**src/rtl/sys_defs.sv**
```systemverilog
// Shared definitions for the reservation-station slice: default sizes and the
// per-entry record held by each rs_entry.
package sys_defs;

  localparam int DEF_RS_SIZE   = 4;
  localparam int DEF_TAG_W     = 6;
  localparam int DEF_PAYLOAD_W = 32;

  typedef struct packed {
    logic                     valid;
    logic [DEF_TAG_W-1:0]     tag1;
    logic                     rdy1;
    logic [DEF_TAG_W-1:0]     tag2;
    logic                     rdy2;
    logic [DEF_PAYLOAD_W-1:0] payload;
  } rs_entry_t;

endpackage

```
**src/rtl/rs_entry.sv**
```systemverilog
// One reservation-station slot: stores a dispatched instruction, snoops the CDB
// for its two source tags, and is cleared on issue or flush.
module rs_entry
  import sys_defs::*;
(
  input  logic                     clock,
  input  logic                     reset,
  input  logic                     flush,
  input  logic                     wr_en,
  input  logic [DEF_PAYLOAD_W-1:0] wr_payload,
  input  logic [DEF_TAG_W-1:0]     wr_tag1,
  input  logic                     wr_rdy1,
  input  logic [DEF_TAG_W-1:0]     wr_tag2,
  input  logic                     wr_rdy2,
  input  logic                     cdb_valid,
  input  logic [DEF_TAG_W-1:0]     cdb_tag,
  input  logic                     clr,
  output rs_entry_t                entry
);

  logic bypass1;
  logic bypass2;

  // A broadcast in the dispatch cycle would otherwise be missed by the new entry.
  assign bypass1 = cdb_valid && (cdb_tag == wr_tag1);
  assign bypass2 = cdb_valid && (cdb_tag == wr_tag2);

  always_ff @(posedge clock or negedge reset) begin
    if (!reset) begin
      entry <= '0;
    end else if (flush) begin
      entry.valid <= 1'b0;
    end else if (wr_en) begin
      entry.valid   <= 1'b1;
      entry.tag1    <= wr_tag1;
      entry.rdy1    <= wr_rdy1 | bypass1;
      entry.tag2    <= wr_tag2;
      entry.rdy2    <= wr_rdy2 | bypass2;
      entry.payload <= wr_payload;
    end else if (clr) begin
      entry.valid <= 1'b0;
    end else if (entry.valid && cdb_valid) begin
      if (cdb_tag == entry.tag1) entry.rdy1 <= 1'b1;
      if (cdb_tag == entry.tag2) entry.rdy2 <= 1'b1;
    end
  end

endmodule

```
**src/rtl/rs_wakeup_select.sv**
```systemverilog
// Reservation-station entry bank: dispatch into the lowest free slot, CDB wakeup,
// ready vector out to the selector, and one-hot grant into a valid/ready issue register.
module rs_wakeup_select
  import sys_defs::*;
#(
  parameter int RS_SIZE   = DEF_RS_SIZE,
  parameter int TAG_W     = DEF_TAG_W,
  parameter int PAYLOAD_W = DEF_PAYLOAD_W
) (
  input  logic                       clock,
  input  logic                       reset,
  input  logic                       flush,
  input  logic                       disp_valid,
  output logic                       disp_ready,
  input  logic [PAYLOAD_W-1:0]       disp_payload,
  input  logic [TAG_W-1:0]           disp_tag1,
  input  logic                       disp_rdy1,
  input  logic [TAG_W-1:0]           disp_tag2,
  input  logic                       disp_rdy2,
  input  logic                       cdb_valid,
  input  logic [TAG_W-1:0]           cdb_tag,
  output logic [RS_SIZE-1:0]         sel_req,
  output logic                       sel_en,
  input  logic [RS_SIZE-1:0]         sel_gnt,
  output logic                       iss_valid,
  output logic [PAYLOAD_W-1:0]       iss_payload,
  input  logic                       iss_ready,
  output logic [$clog2(RS_SIZE)+1-1:0] free_count
);

  localparam int CNT_W = $clog2(RS_SIZE) + 1;

  rs_entry_t              ent [RS_SIZE];
  logic [RS_SIZE-1:0]     freeVec;
  logic [RS_SIZE-1:0]     allocVec;
  logic [RS_SIZE-1:0]     wrVec;
  logic [RS_SIZE-1:0]     clrVec;
  logic                   dispFire;
  logic                   gntOneHot;
  logic                   gntTake;
  logic [PAYLOAD_W-1:0]   issNext;
  logic                   allocFound;
  logic [CNT_W-1:0]       freeCnt;

  always_comb begin
    for (int i = 0; i < RS_SIZE; i++) begin
      freeVec[i] = ~ent[i].valid;
      sel_req[i] = ent[i].valid & ent[i].rdy1 & ent[i].rdy2;
    end
  end

  // Lowest-index free slot; freeVec is registered so a slot vacated by this
  // cycle's issue only becomes allocatable next cycle.
  always_comb begin
    allocVec   = '0;
    allocFound = 1'b0;
    for (int i = 0; i < RS_SIZE; i++) begin
      if (freeVec[i] && !allocFound) begin
        allocVec[i] = 1'b1;
        allocFound  = 1'b1;
      end
    end
  end

  always_comb begin
    freeCnt = '0;
    for (int i = 0; i < RS_SIZE; i++) begin
      freeCnt = freeCnt + CNT_W'(freeVec[i]);
    end
  end

  assign free_count = freeCnt;
  assign disp_ready = |freeVec;
  assign dispFire   = disp_valid && disp_ready;
  assign sel_en     = ~iss_valid | iss_ready;

  // Malformed grants (multi-hot, or to a non-requesting slot) are dropped whole.
  assign gntOneHot = (sel_gnt != '0) && ((sel_gnt & (sel_gnt - RS_SIZE'(1))) == '0);
  assign gntTake   = sel_en && gntOneHot && ((sel_gnt & ~sel_req) == '0);
  assign wrVec     = dispFire ? allocVec : '0;
  assign clrVec    = gntTake ? sel_gnt : '0;

  always_comb begin
    issNext = '0;
    for (int i = 0; i < RS_SIZE; i++) begin
      if (sel_gnt[i]) issNext = issNext | ent[i].payload;
    end
  end

  for (genvar g = 0; g < RS_SIZE; g++) begin : g_entry
    rs_entry u_entry (
      .clock      (clock),
      .reset      (reset),
      .flush      (flush),
      .wr_en      (wrVec[g]),
      .wr_payload (disp_payload),
      .wr_tag1    (disp_tag1),
      .wr_rdy1    (disp_rdy1),
      .wr_tag2    (disp_tag2),
      .wr_rdy2    (disp_rdy2),
      .cdb_valid  (cdb_valid),
      .cdb_tag    (cdb_tag),
      .clr        (clrVec[g]),
      .entry      (ent[g])
    );
  end

  always_ff @(posedge clock or negedge reset) begin
    if (!reset) begin
      iss_valid   <= 1'b0;
      iss_payload <= '0;
    end else if (flush) begin
      iss_valid <= 1'b0;
    end else if (gntTake) begin
      iss_valid   <= 1'b1;
      iss_payload <= issNext;
    end else if (iss_ready) begin
      iss_valid <= 1'b0;
    end
  end

endmodule
```
**config.mk**
```make
export PLATFORM = asap7
export DESIGN_NAME = rs_wakeup_select
export DESIGN_NICKNAME = d
export VERILOG_FILES = /design/src/rtl/sys_defs.sv /design/src/rtl/rs_entry.sv /design/src/rtl/rs_wakeup_select.sv
export SDC_FILE = /design/constraint.sdc
export NUM_CORES = 1
export LEC_CHECK = 0
export CAP_MARGIN = 20
export CORE_ASPECT_RATIO = 0.9
export CORE_UTILIZATION = 60
export CORNER = BC
export DETAILED_ROUTE_END_ITERATION = 10
export DONT_BUFFER_PORTS = 1
export MAX_ROUTING_LAYER = M5
export PLACE_DENSITY = 0.84
export RECOVER_POWER = 25
export SLEW_MARGIN = 20
export SYNTH_ARGS = -nofsm -noshare
export SYNTH_HDL_FRONTEND = slang
export SYNTH_SLANG_ARGS = --single-unit
```
**constraint.sdc**
```tcl
# times in ps, capacitances in fF
create_clock -name clock -period 230 [get_ports clock]
set_input_delay 11.5 -clock clock [delete_from_list [all_inputs] [get_ports clock]]
set_output_delay 11.5 -clock clock [all_outputs]
set_load 0.5 [all_outputs]
```
==> results of run 1 <==
[registers in the layout, summed over array words and instances (netlist names)]
name,flops
g_entry.u_entry.entry,188
iss_payload,32
iss_valid,1
[cell families after synthesis]
kind of cell | synth area share
AO/OA/AOI/OAI | 0.208
XOR/XNOR | 0.0550
adder cells (fa/ha/maj) | 0.00125
buffers and inverters | 0.0706
flip-flops | 0.513
other | 0.000268
AND/OR/NAND/NOR | 0.153
[metal layers]
layer  vias to the layer above  global-route usage
M1                        4430                   -
M2                        6975               0.308
M3                        1284               0.284
M4                         115              0.0324
M5                           0              0.0269
M6                           0                   -
M7                           -                   -
[final timing paths]
check	endpoint	slack, ps	cells after the start
hold / removal	g_entry[1].u_entry.entry[32]$_DFFE_PN0P_	3	5
setup / recovery	free_count[0]	-19	6
max in group asynchronous	g_entry[3].u_entry.entry[25]$_DFFE_PN0P_	13	7
hold reg to reg	g_entry[2].u_entry.entry[9]$_DFFE_PN0P_	48	2
min in group asynchronous	g_entry[1].u_entry.entry[8]$_DFFE_PN0P_	23	6
setup reg to reg	g_entry[3].u_entry.entry[14]$_DFFE_PN0P_	-8	9
[area by class of cell]
class                      instances  share of cell area
tap                              114              0.0160
multi-input combinational        635               0.331
sequential                       221               0.403
inverter                         117              0.0250
clock inverter                     1            0.000421
clock buffer                      36              0.0263
timing repair buffer             386               0.152
tie                              221              0.0465
[metrics by stage]
step                      utilization  setup TNS [ps]  cells
after detailed placement        0.651               0   1345
final                           0.779            -228   1731
after global placement          0.651               0   1345
after CTS                       0.751           -22.6   1664
after global routing            0.779            -639   1731
after floorplan                     -               0   1270
[report_power, final]
group,internal [mW],switching [mW],total [mW]
registers,1.70,0.206,1.91
logic,0.692,0.525,1.22
clock network,0.595,0.497,1.09
[synthesized netlist by cell type, drive strengths merged]
| master | n |
|---|---|
| AND2 | 49 |
| OA31 | 1 |
| XOR2 | 1 |
| NOR3 | 2 |
| TIEHI | 1 |
| OR3 | 9 |
| AO211 | 1 |
| XNOR2 | 55 |
| OR5 | 8 |
| INV | 117 |
| OAI22 | 33 |
| OA22 | 1 |
| AOI211 | 4 |
| BUF | 76 |
| OR4 | 42 |
| AND4 | 1 |
| OA222 | 1 |
| AND3 | 27 |
| AO221 | 32 |
| DFFASRHQN | 221 |
| AO21 | 110 |
| NAND2 | 79 |
| OR2 | 4 |
| OA211 | 4 |
| FA | 1 |
| OA21 | 112 |
| AOI221 | 2 |
| NOR2 | 48 |
| AOI22 | 4 |
| AOI21 | 4 |
[placed cells by master (no fill, tap or decap), types with 24 or more instances in the layout]
master	instances
AO221x1_ASAP7_75t_R	32
BUFx3_ASAP7_75t_R	31
AND2x2_ASAP7_75t_R	49
BUFx6f_ASAP7_75t_R	24
OA21x2_ASAP7_75t_R	112
DFFASRHQNx1_ASAP7_75t_R	221
NOR2x1_ASAP7_75t_R	48
BUFx2_ASAP7_75t_R	324
AO21x1_ASAP7_75t_R	110
XNOR2x2_ASAP7_75t_R	55
OR4x1_ASAP7_75t_R	39
INVx1_ASAP7_75t_R	115
BUFx8_ASAP7_75t_R	27
OAI22x1_ASAP7_75t_R	33
NAND2x1_ASAP7_75t_R	72
AND3x1_ASAP7_75t_R	27
TIEHIx1_ASAP7_75t_R	221
[timing repair]
| item | 4_1_cts | 5_1_grt |
|---|---|---|
| setup endpoints to repair | 3 | 13 |
| hold buffers | 279 | 38 |
| hold endpoints to repair | 442 | 108 |
| pin swaps | 4 | 11 |
| gates cloned | 0 | 5 |
| setup buffers | 3 | 24 |
[critical path, cell delays in order, from the launching register on]
cell	delay, ps
DFFASRHQNx1_ASAP7_75t_R	47
BUFx6f_ASAP7_75t_R	17
INVx4_ASAP7_75t_R	5
FAx1_ASAP7_75t_R	40
BUFx3_ASAP7_75t_R	21
BUFx6f_ASAP7_75t_R	13
XOR2x2_ASAP7_75t_R	22
==> run summary, run 1 <==
The flow ran to the end, but the final reports show violations. The checks that failed: max-slew violations, negative setup slack. The weighted congestion reported at the end of routability-driven placement is 0.609.

The deepest clock path buffer count is 3. The critical-path maximum fanout came out at 2. The largest total area in the synthesized netlist belongs to DFFASRHQNx1_ASAP7_75t_R. The post-synthesis instance total came out at 1050. The share of Yosys cell area claimed by the top area cell type came out at 0.513. The count of final max-slew check failures is 70. The number of standard-cell rows in the floorplan is 57. The area of the die is 342 um^2. The top-level I/O count came out at 104. The minimum setup slack in the final design is -18.5 ps.

The synthesis warning total came out at 1. The type of element launching the critical path is a register. After global routing the overflow that remains totals 0.

The largest net degree at the start of global routing came out at 132. At the end of the flow, the number of nets in the layout was 1670. The number of buffers inserted by port buffering came out at 0. The first-pass GRT wire length is 5.89 mm. The total area inside the core boundary comes to 267 um^2. Once layout is done, the placed cells without fillers occupy 208 um^2. After detailed routing, the average wire length per cell comes to 2.37 um. The number of H-tree branching levels is 1. Setup violations remaining at the end of the flow were counted as 65. From bottom edge to top edge, the die measures 17.7 um.

For this run, the register share of the synthesized area comes to 0.513. The normalized max-slew margin is -0.0714. The fraction of layout instances using a drive strength above 1 came out at 0.412. The total number of clock tree sinks is 221. The first routing iteration left 437 violations. The start point of the critical path is g_entry[0].u_entry.entry[46]$_DFFE_PN0P_.

In this run the top signal layer used is M5. The via total after detailed routing is 12804. The sum of M4 wire segment lengths after detailed routing came out at 728 um. The power density normalized to cell area is 20300 mW/mm^2.

The worst min-delay path class is primary input to register. The number of detailed-route iterations in the first pass came out at 6. The clock insertion delay at the later pin of the skew report is 72 ps.

The final total power came out at 4.22 mW. The max-cap violation count is 0. The fraction of the cycle the final worst path needs came out at 1.08. The count of different cell masters after synthesis came out at 37. The detailed router put a total of 1.19 mm of wire on M2. The time the final worst path needs with I/O delays and setup came out at 249 ps. The setup path with the least slack is of type register to primary output. The number of fill cells in the layout came out at 1054.

The mean instance size in the synthesized netlist is 0.156 um^2. The minimum setup slack after placement is 20.8 ps. The total M3 wirelength after detailed routing came out at 2.06 mm. In the global route stage, overall resource usage came out at 0.174. The leakage power came out at 111 nW. In this run the most critical hold path is launched from sel_gnt[2]. The launching point of the worst reg2reg path is g_entry[0].u_entry.entry[46]$_DFFE_PN0P_. The via count of the first global-routing pass came out at 11213. For the pin with the worst max-slew slack, the measured transition is 343 ps. The number of hold violations in the final report is 0. The smallest hold slack came out at 3.29 ps. The cell area after synthesis came out at 163 um^2. The number of clock buffers added by TritonCTS is 25. The routed design has 4.10 mm of wire. The initial cell density of the core came out at 0.613. Setup repair after global routing could not meet its margin everywhere.

Counting flops and latches in the post-synthesis netlist gives 221. The half-perimeter wire length after placement came out at 2.25 mm. The clock-pin slew on the worst setup and hold paths is 13 ps. The maximum clock frequency is 4020 MHz. The synthesis-to-finish area growth came out at 27.1%. 0 antenna diodes ended up in the layout. The chip width is 19.4 um. TritonCTS built the clock tree. STA puts the critical path data arrival time at 237 ps. The largest vdd supply drop came out at 6.87 mV.

Summing all multi-input logic gate instances after layout gives 68.7 um^2. The required time reported for the critical path endpoint is 219 ps. The clock skew came out at 4.91 ps. The number of DRC violations after detailed routing is 0. The vias per cell came out at 7.40. In this run the clock root is driven by a BUFx4_ASAP7_75t_R. The count of antenna-violating nets left after detailed routing came out at 0. The area after detailed placement came out at 174 um^2. After synthesis, the cell types taking the most area are DFFASRHQNx1_ASAP7_75t_R 51%, OA21x2_ASAP7_75t_R 7.0%, AO21x1_ASAP7_75t_R 5.9%. The worst setup path is captured at a primary output. In the final layout, flip-flops and latches occupy 83.8 um^2.
No activity file was read; power rests on OpenSTA's default activity.
==> inputs of run 2 (changes only) <==
clock period = 260 ps   (was 230 ps; I/O delays follow)
==> run summary, run 2 (same netlist as run 1, synthesis figures left out) <==
The area of the multi-input gates is 68.1 um^2 (-0.89%). The number of setup violations in the final report came out at 0 (-100%). The flip-flop count of the largest register after layout came to 188 (unchanged). The number of standard-cell rows in the floorplan came out at 57 (unchanged). The first-pass GRT wire length is 5.97 mm (+1.4%). The total M3 wirelength after detailed routing came to 2.00 mm (-2.9%). The number of fill cells in the layout is 1122 (+6.5%). The transition time at the pin with the least slew margin came out at 316 ps (-27.2 ps).

The detailed-route wire length per cell is 2.31 um (-2.5%). The number of buffers inserted by port buffering is 0 (unchanged). TritonCTS built the clock tree. The share of power burned in combinational logic is 0.288 (about the same).

The largest net degree at the start of global routing came out at 183 (+39%). In the layout the commonest cells are 339 x BUFx2_ASAP7_75t_R, 221 x DFFASRHQNx1_ASAP7_75t_R, 221 x TIEHIx1_ASAP7_75t_R. The internal power contribution is 2.77 mW (-7.3%). The area taken by flip-flops and latches is 83.8 um^2 (unchanged). The required time reported for the critical path endpoint is 320 ps (+101 ps). The minimum setup slack after placement is 36.7 ps (+16.0 ps). The top-level I/O count is 104 (unchanged). The portion of total power attributed to sequential cells is 0.435 (-0.018).

The register containing the most flip-flops in the final layout is g_entry.u_entry.entry. The switching power as a share of total power is 0.285 (-0.00628). The most common library cell in the layout ignoring fill and taps is BUFx2_ASAP7_75t_R. The initial cell density of the core is 0.613 (unchanged). The overall track demand over capacity in global routing is 0.176 (+0.00227). The path class of the tightest hold or removal check is primary input to register. The number of hold violations in the final report came to 0 (unchanged). The count of final max-slew check failures is 0 (-100%). The sum of negative setup slack is 0 ps (+228 ps). The clock skew is 5.37 ps (+0.451 ps). The max-cap violation count was 1 (+1). The nature of the critical path endpoint is a register. The flow ran to the end, but the final reports show violations. The count of antenna-violating nets left after detailed routing is 0 (unchanged).

The clock-pin slew on the worst setup and hold paths came out at 13 ps (about the same). The signal on the critical path passes through NOR2x1, BUFx2, INVx1, NAND2x1, AO21x1, BUFx3, OA21x2, NOR2x1, BUFx2. The sum of M4 wire segment lengths after detailed routing is 656 um (-9.9%). The minimum setup slack in the final design is 5.39 ps (+23.9 ps). The via count of the first global-routing pass was 11331 (+1.1%).

The final reports fail on max-capacitance violations. The total routed wire length on the M2 layer came out at 1.18 mm (-0.25%). The power density normalized to cell area is 19000 mW/mm^2 (-6.4%). The final total power came out at 3.88 mW (-8.1%). The slowest library cell on the worst path is DFFASRHQNx1_ASAP7_75t_R. The synthesis-to-finish area growth came out at 24.8%. The clock power share came out at 0.277 (+0.018). The chip width is 19.4 um (unchanged). The critical-path maximum fanout is 35 (+33).

The arrival time at the worst endpoint came out at 315 ps (+77 ps). The largest registers in the layout are g_entry.u_entry.entry: 188 flops, iss_payload: 32 flops, iss_valid: 1 flops. The time the final worst path needs with I/O delays and setup is 255 ps. The fraction of layout instances using a drive strength above 1 came to 0.403 (-0.00999). The deepest clock path buffer count came out at 3 (unchanged). The net switching component of the power was 1.10 mW (-10%). The area of the die is 342 um^2 (unchanged).

The maximum clock frequency is 3930 MHz. The total number of clock tree sinks is 221 (unchanged). The leakage power came to 103 nW (-6.9%). The antenna diode count came out at 0 (unchanged).

The worst stage delay on the critical path came out at 46 ps (-2 ps). The placeable core area is 267 um^2 (unchanged). The largest vdd supply drop came out at 5.79 mV (-16%). The vias per cell came out at 7.41 (+0.13%). The final net count came to 1647 (-1.4%).

Setup repair after global routing left no endpoint under its margin. The weighted congestion reported at the end of routability-driven placement came to 0.616 (+1.0%). The number of buffers added by the clock tree synthesis step came to 25 (unchanged).

The die extent in y came out at 17.7 um (unchanged). The via total after detailed routing is 12695 (-0.85%). The iteration-0 DRC count of the detailed router is 448 (+2.5%). The smallest hold slack is 2.02 ps (-1.26 ps). The remaining global-route overflow is 0 (unchanged).

The worst setup path is launched from a register. The normalized max-slew margin was 0.0136 (+0.0850). The number of detailed-route iterations in the first pass came out at 4 (-2). The number of DRC violations after detailed routing is 0 (unchanged). The number of H-tree branching levels came out at 1 (unchanged). In the finished design, the share of the clock period the worst path needs comes to 0.979. The aggregate routed wire length is 3.96 mm (-3.5%). The tree is rooted in a BUFx4_ASAP7_75t_R.

The clock insertion delay at the later pin of the skew report came out at 72 ps (about the same). The half-perimeter wire length after placement is 2.24 mm (-0.59%). The critical path in this run is classified as register to register.
[run 2: changes by cell type in the layout (fill, tap and decap cells not counted), moves of 6 or more]
cell / before / now
BUFx6f_ASAP7_75t_R: 24 / 8
BUFx4f_ASAP7_75t_R: 7 / 0
BUFx2_ASAP7_75t_R: 324 / 339
BUFx3_ASAP7_75t_R: 31 / 23
NAND2x2_ASAP7_75t_R: 7 / 1
NAND2x1_ASAP7_75t_R: 72 / 78
[run 2: critical path: cells and delay by family (launching register included)]
| family | cells | cell delay [ps] |
|---|---|---|
| AOI/OAI and AO/OA | 2 | 58 |
| buffers and inverters | 4 | 77 |
| DFF | 1 | 46 |
| and+or+nand+nor | 3 | 38 |
[run 2: final timing paths]
kind | from | end | slack (ps) | depth (start not counted)
min reg2reg | g_entry[0].u_entry.entry[5]$_DFFE_PN0P_ | g_entry[0].u_entry.entry[5]$_DFFE_PN0P_ | 48 | 2
max | iss_valid$_DFFE_PN0P_ | iss_valid$_DFFE_PN0P_ | 5 | 9
max in group asynchronous | reset | g_entry[3].u_entry.entry[26]$_DFFE_PN0P_ | 26 | 6
max reg2reg | iss_valid$_DFFE_PN0P_ | iss_valid$_DFFE_PN0P_ | 5 | 9
min in group asynchronous | reset | g_entry[2].u_entry.entry[15]$_DFFE_PN0P_ | 40 | 5
min | cdb_tag[0] | g_entry[2].u_entry.entry[39]$_DFFE_PN0P_ | 2 | 6
[run 2: through the flow]
step,utilization,area (um^2),cells
after floorplan,-,173,1270
after global placement,0.647,173,1333
after detailed placement,0.647,173,1333
after CTS,0.749,200,1657
after global routing,0.764,204,1714
final,0.764,204,1714
[run 2: what timing repair did]
action | 4_1_cts | 5_1_grt
setup buffers | 3 | 2
hold buffers | 278 | 54
endpoints found under the hold margin | 442 | 174
setup endpoints to repair | 2 | 1
pin swaps | 1 | 1
[run 2: layer usage]
metal,share of wire,up-vias,GRT usage
M7,0,-,-
M1,-,4389,-
M3,0.50,1313,0.291
M2,0.30,6846,0.317
M6,0,0,-
M4,0.17,147,0.0279
M5,0.030,0,0.0227
[run 2: cell type report]
class | instances | share of cell area
multi-input combinational | 635 | 0.334
clock inverter | 1 | 0.000358
tie | 221 | 0.0474
inverter | 117 | 0.0253
sequential | 221 | 0.411
timing repair buffer | 363 | 0.134
clock buffer | 42 | 0.0317
tap | 114 | 0.0163
[run 2: power by group through the flow]
| stage | clock network [mW] | registers [mW] | logic [mW] |
|---|---|---|---|
| 6_report | 1.07 | 1.69 | 1.12 |
| 5_1_grt | 1.11 | 1.70 | 1.16 |
| 4_1_cts | 1.07 | 1.68 | 1.06 |
| 3_5_place_dp | 0 | 1.70 | 0.834 |
| 3_3_place_gp | 0 | 1.70 | 0.820 |
| 2_1_floorplan | 0 | 1.68 | 0.793 |
==> inputs of run 3 (changes only) <==
MAX_ROUTING_LAYER = unset   (was M5)
clock period = 310 ps   (was 260 ps; I/O delays follow)
==> run summary, run 3 (same netlist as run 1, synthesis figures left out) <==
The die extent in y is 17.7 um (unchanged). The synthesis-to-finish area growth is 23.8%. The number of setup violations in the final report is 0 (unchanged). The post-CTS setup buffer count came to 0 (-3).

The clock power share was 0.276 (about the same). The area of the die came out at 342 um^2 (unchanged). The clock-pin slew on the worst setup and hold paths is 14 ps (about the same). The flip-flop count of the largest register after layout came to 188 (unchanged). The final total power is 3.22 mW (-17%). The via total after detailed routing came out at 12467 (-1.8%). The smallest hold slack came out at 4.33 ps (+2.31 ps). The internal power contribution came out at 2.31 mW (-17%).

The required time reported for the critical path endpoint is 295 ps (-25 ps). In this run the most critical hold path is launched from disp_tag1[0]. The combined buffer and inverter count along the critical path is 1 (-3). The net switching component of the power is 918 uW (-17%). The register with the most flip-flops in the final layout is g_entry.u_entry.entry. The half-perimeter wire length after placement was 2.23 mm (-0.54%). The largest vdd supply drop came to 5.11 mV (-12%). The count of antenna-violating nets left after detailed routing came out at 0 (unchanged). The detailed-route wire length per cell is 2.27 um (-1.8%).

The initial cell density of the core came out at 0.613 (unchanged). The critical path starts at g_entry[0].u_entry.entry[46]$_DFFE_PN0P_. The count of final max-slew check failures is 0 (unchanged). The share of power burned in combinational logic came out at 0.285 (-0.003).

The number of detailed-route iterations in the first pass came out at 4 (unchanged). In the finished design, the share of the clock period the worst path needs comes to 0.943. The deepest clock path buffer count was 3 (unchanged). The weighted congestion reported at the end of routability-driven placement came out at 0.560 (-9.1%). The overall track demand over capacity in global routing is 0.132 (-0.0444). The switching power as a share of total power is 0.285 (about the same).

The nature of the critical path endpoint is a primary output. The remaining global-route overflow came out at 0 (unchanged). The chip width is 19.4 um (unchanged).

Derived from the worst setup path, the maximum achievable clock frequency is 3420 MHz. The antenna diode count came out at 0 (unchanged). The number of hold violations in the final report was 0 (unchanged). The worst stage delay on the critical path was 67 ps (+22 ps). The via count of the first global-routing pass came out at 11036 (-2.6%). The worst hold path belongs to the class primary input to register. The arrival time at the worst endpoint was 277 ps (-38 ps).

The sum of negative setup slack came out at 0 ps (unchanged). The number of buffers added by the clock tree synthesis step is 25 (unchanged). The path type of the worst setup path is register to primary output. The leakage power is 101 nW (-1.9%). The aggregate routed wire length came out at 3.85 mm (-2.8%). The number of H-tree branching levels came out at 1 (unchanged). The flow ran to the end, and the final reports show no timing, DRC or antenna violations. The worst setup path is launched from a register. The total number of clock tree sinks came to 221 (unchanged). The portion of total power attributed to sequential cells came out at 0.439 (+0.004). Setup repair after global routing left no endpoint under its margin.

The largest net degree at the start of global routing came out at 214 (+17%). The power density normalized to cell area came out at 15900 mW/mm^2 (-16%). The transition time at the pin with the least slew margin was 245 ps (-70.7 ps).

The fraction of layout instances using a drive strength above 1 came out at 0.395 (-0.00705). Among all stages on the critical path, the largest delay is contributed by DFFASRHQNx1_ASAP7_75t_R. The normalized max-slew margin came to 0.235 (+0.221). The tree is rooted in a BUFx4_ASAP7_75t_R.

The gate family responsible for the most delay along the worst path is flip-flops. The clock insertion delay at the later pin of the skew report is 71 ps (about the same). The final net count is 1629 (-1.1%). The number of buffers inserted for hold repair after clock tree synthesis came out at 275 (-1.1%). The library cells used most frequently in the layout, excluding fill and tap cells, are 340 x BUFx2_ASAP7_75t_R, 221 x DFFASRHQNx1_ASAP7_75t_R, 221 x TIEHIx1_ASAP7_75t_R. The critical-path maximum fanout was 10 (-71%). The number of buffers inserted by port buffering came out at 0 (unchanged). The total non-filler cell area in the finished layout came out at 202 um^2 (-0.76%). TritonCTS built the clock tree. The time the final worst path needs with I/O delays and setup came out at 292 ps. The iteration-0 DRC count of the detailed router is 411 (-8.3%). The area after detailed placement came to 172 um^2 (-0.54%).

The number of DRC violations after detailed routing is 0 (unchanged). The number of standard-cell rows in the floorplan is 57 (unchanged). The library cell used most frequently in the layout, excluding fill and tap cells, is BUFx2_ASAP7_75t_R. The top-level I/O count came out at 104 (unchanged). The utilization after layout is 0.759 (-0.00579). The first-pass GRT wire length is 5.85 mm (-2.0%).

The largest registers in the layout are g_entry.u_entry.entry: 188 flops, iss_payload: 32 flops, iss_valid: 1 flops. The max-cap violation count is 0 (-1). The launching point of the worst reg2reg path is g_entry[1].u_entry.entry[46]$_DFFE_PN0P_. Walking the worst path, the cells encountered are INVx1, FAx1, NAND2x1, XNOR2x2. The clock skew came out at 5.13 ps (-0.238 ps). The vias per cell is 7.35 (-0.81%). The placeable core area is 267 um^2 (unchanged).
-- run 3: per-layer routing --
| metal | track usage | up-vias | wire (um) |
|---|---|---|---|
| M7 | 0 | - | 0 |
| M6 | 0 | 0 | 0 |
| M5 | 0.0251 | 0 | 115 |
| M4 | 0.0303 | 134 | 617 |
| M3 | 0.282 | 1238 | 1950 |
| M2 | 0.308 | 6740 | 1170 |
| M1 | - | 4355 | - |
-- run 3: area by class of cell --
cell class                      count  area (um^2)
Clock buffer                       43         6.36
Fill cell                        1123         64.4
Sequential cell                   221         83.8
Inverter                          117         5.15
Clock inverter                      1       0.0729
Tie cell                          221         9.67
Tap cell                          114         3.32
Multi-Input combinational cell    635         68.1
Timing Repair Buffer              345         26.0
-- run 3: worst min-delay path, stage by stage --
cell,delay (ps)
BUFx2_ASAP7_75t_R,11
BUFx2_ASAP7_75t_R,12
BUFx2_ASAP7_75t_R,15
BUFx2_ASAP7_75t_R,17
OA21x2_ASAP7_75t_R,17
-- run 3: stage by stage --
stage          setup slack [ps]  instances
2_1_floorplan               108       1270
3_3_place_gp               58.1       1323
3_5_place_dp               54.8       1323
4_1_cts                    18.5       1642
5_1_grt                    6.23       1697
6_report                   17.6       1697
-- run 3: power groups by stage --
stage	logic (mW)	registers [mW]	clock network, mW
after global placement	0.685	1.43	0
after detailed placement	0.696	1.43	0
after global routing	0.956	1.43	0.920
after CTS	0.878	1.42	0.884
after floorplan	0.665	1.41	0
final	0.919	1.42	0.889
-- run 3: worst paths after layout --
check                                                           end  slack (ps)  depth (start not counted)
max                                                   free_count[1]          18                          4
min                        g_entry[2].u_entry.entry[40]$_DFFE_PN0P_           4                          5
max reg2reg                              iss_payload[8]$_DFFE_PN0P_          31                          5
min reg2reg                 g_entry[0].u_entry.entry[3]$_DFFE_PN0P_          48                          2
max in group asynchronous  g_entry[2].u_entry.entry[22]$_DFFE_PN0P_          34                          8
min in group asynchronous  g_entry[0].u_entry.entry[12]$_DFFE_PN0P_          35                          6
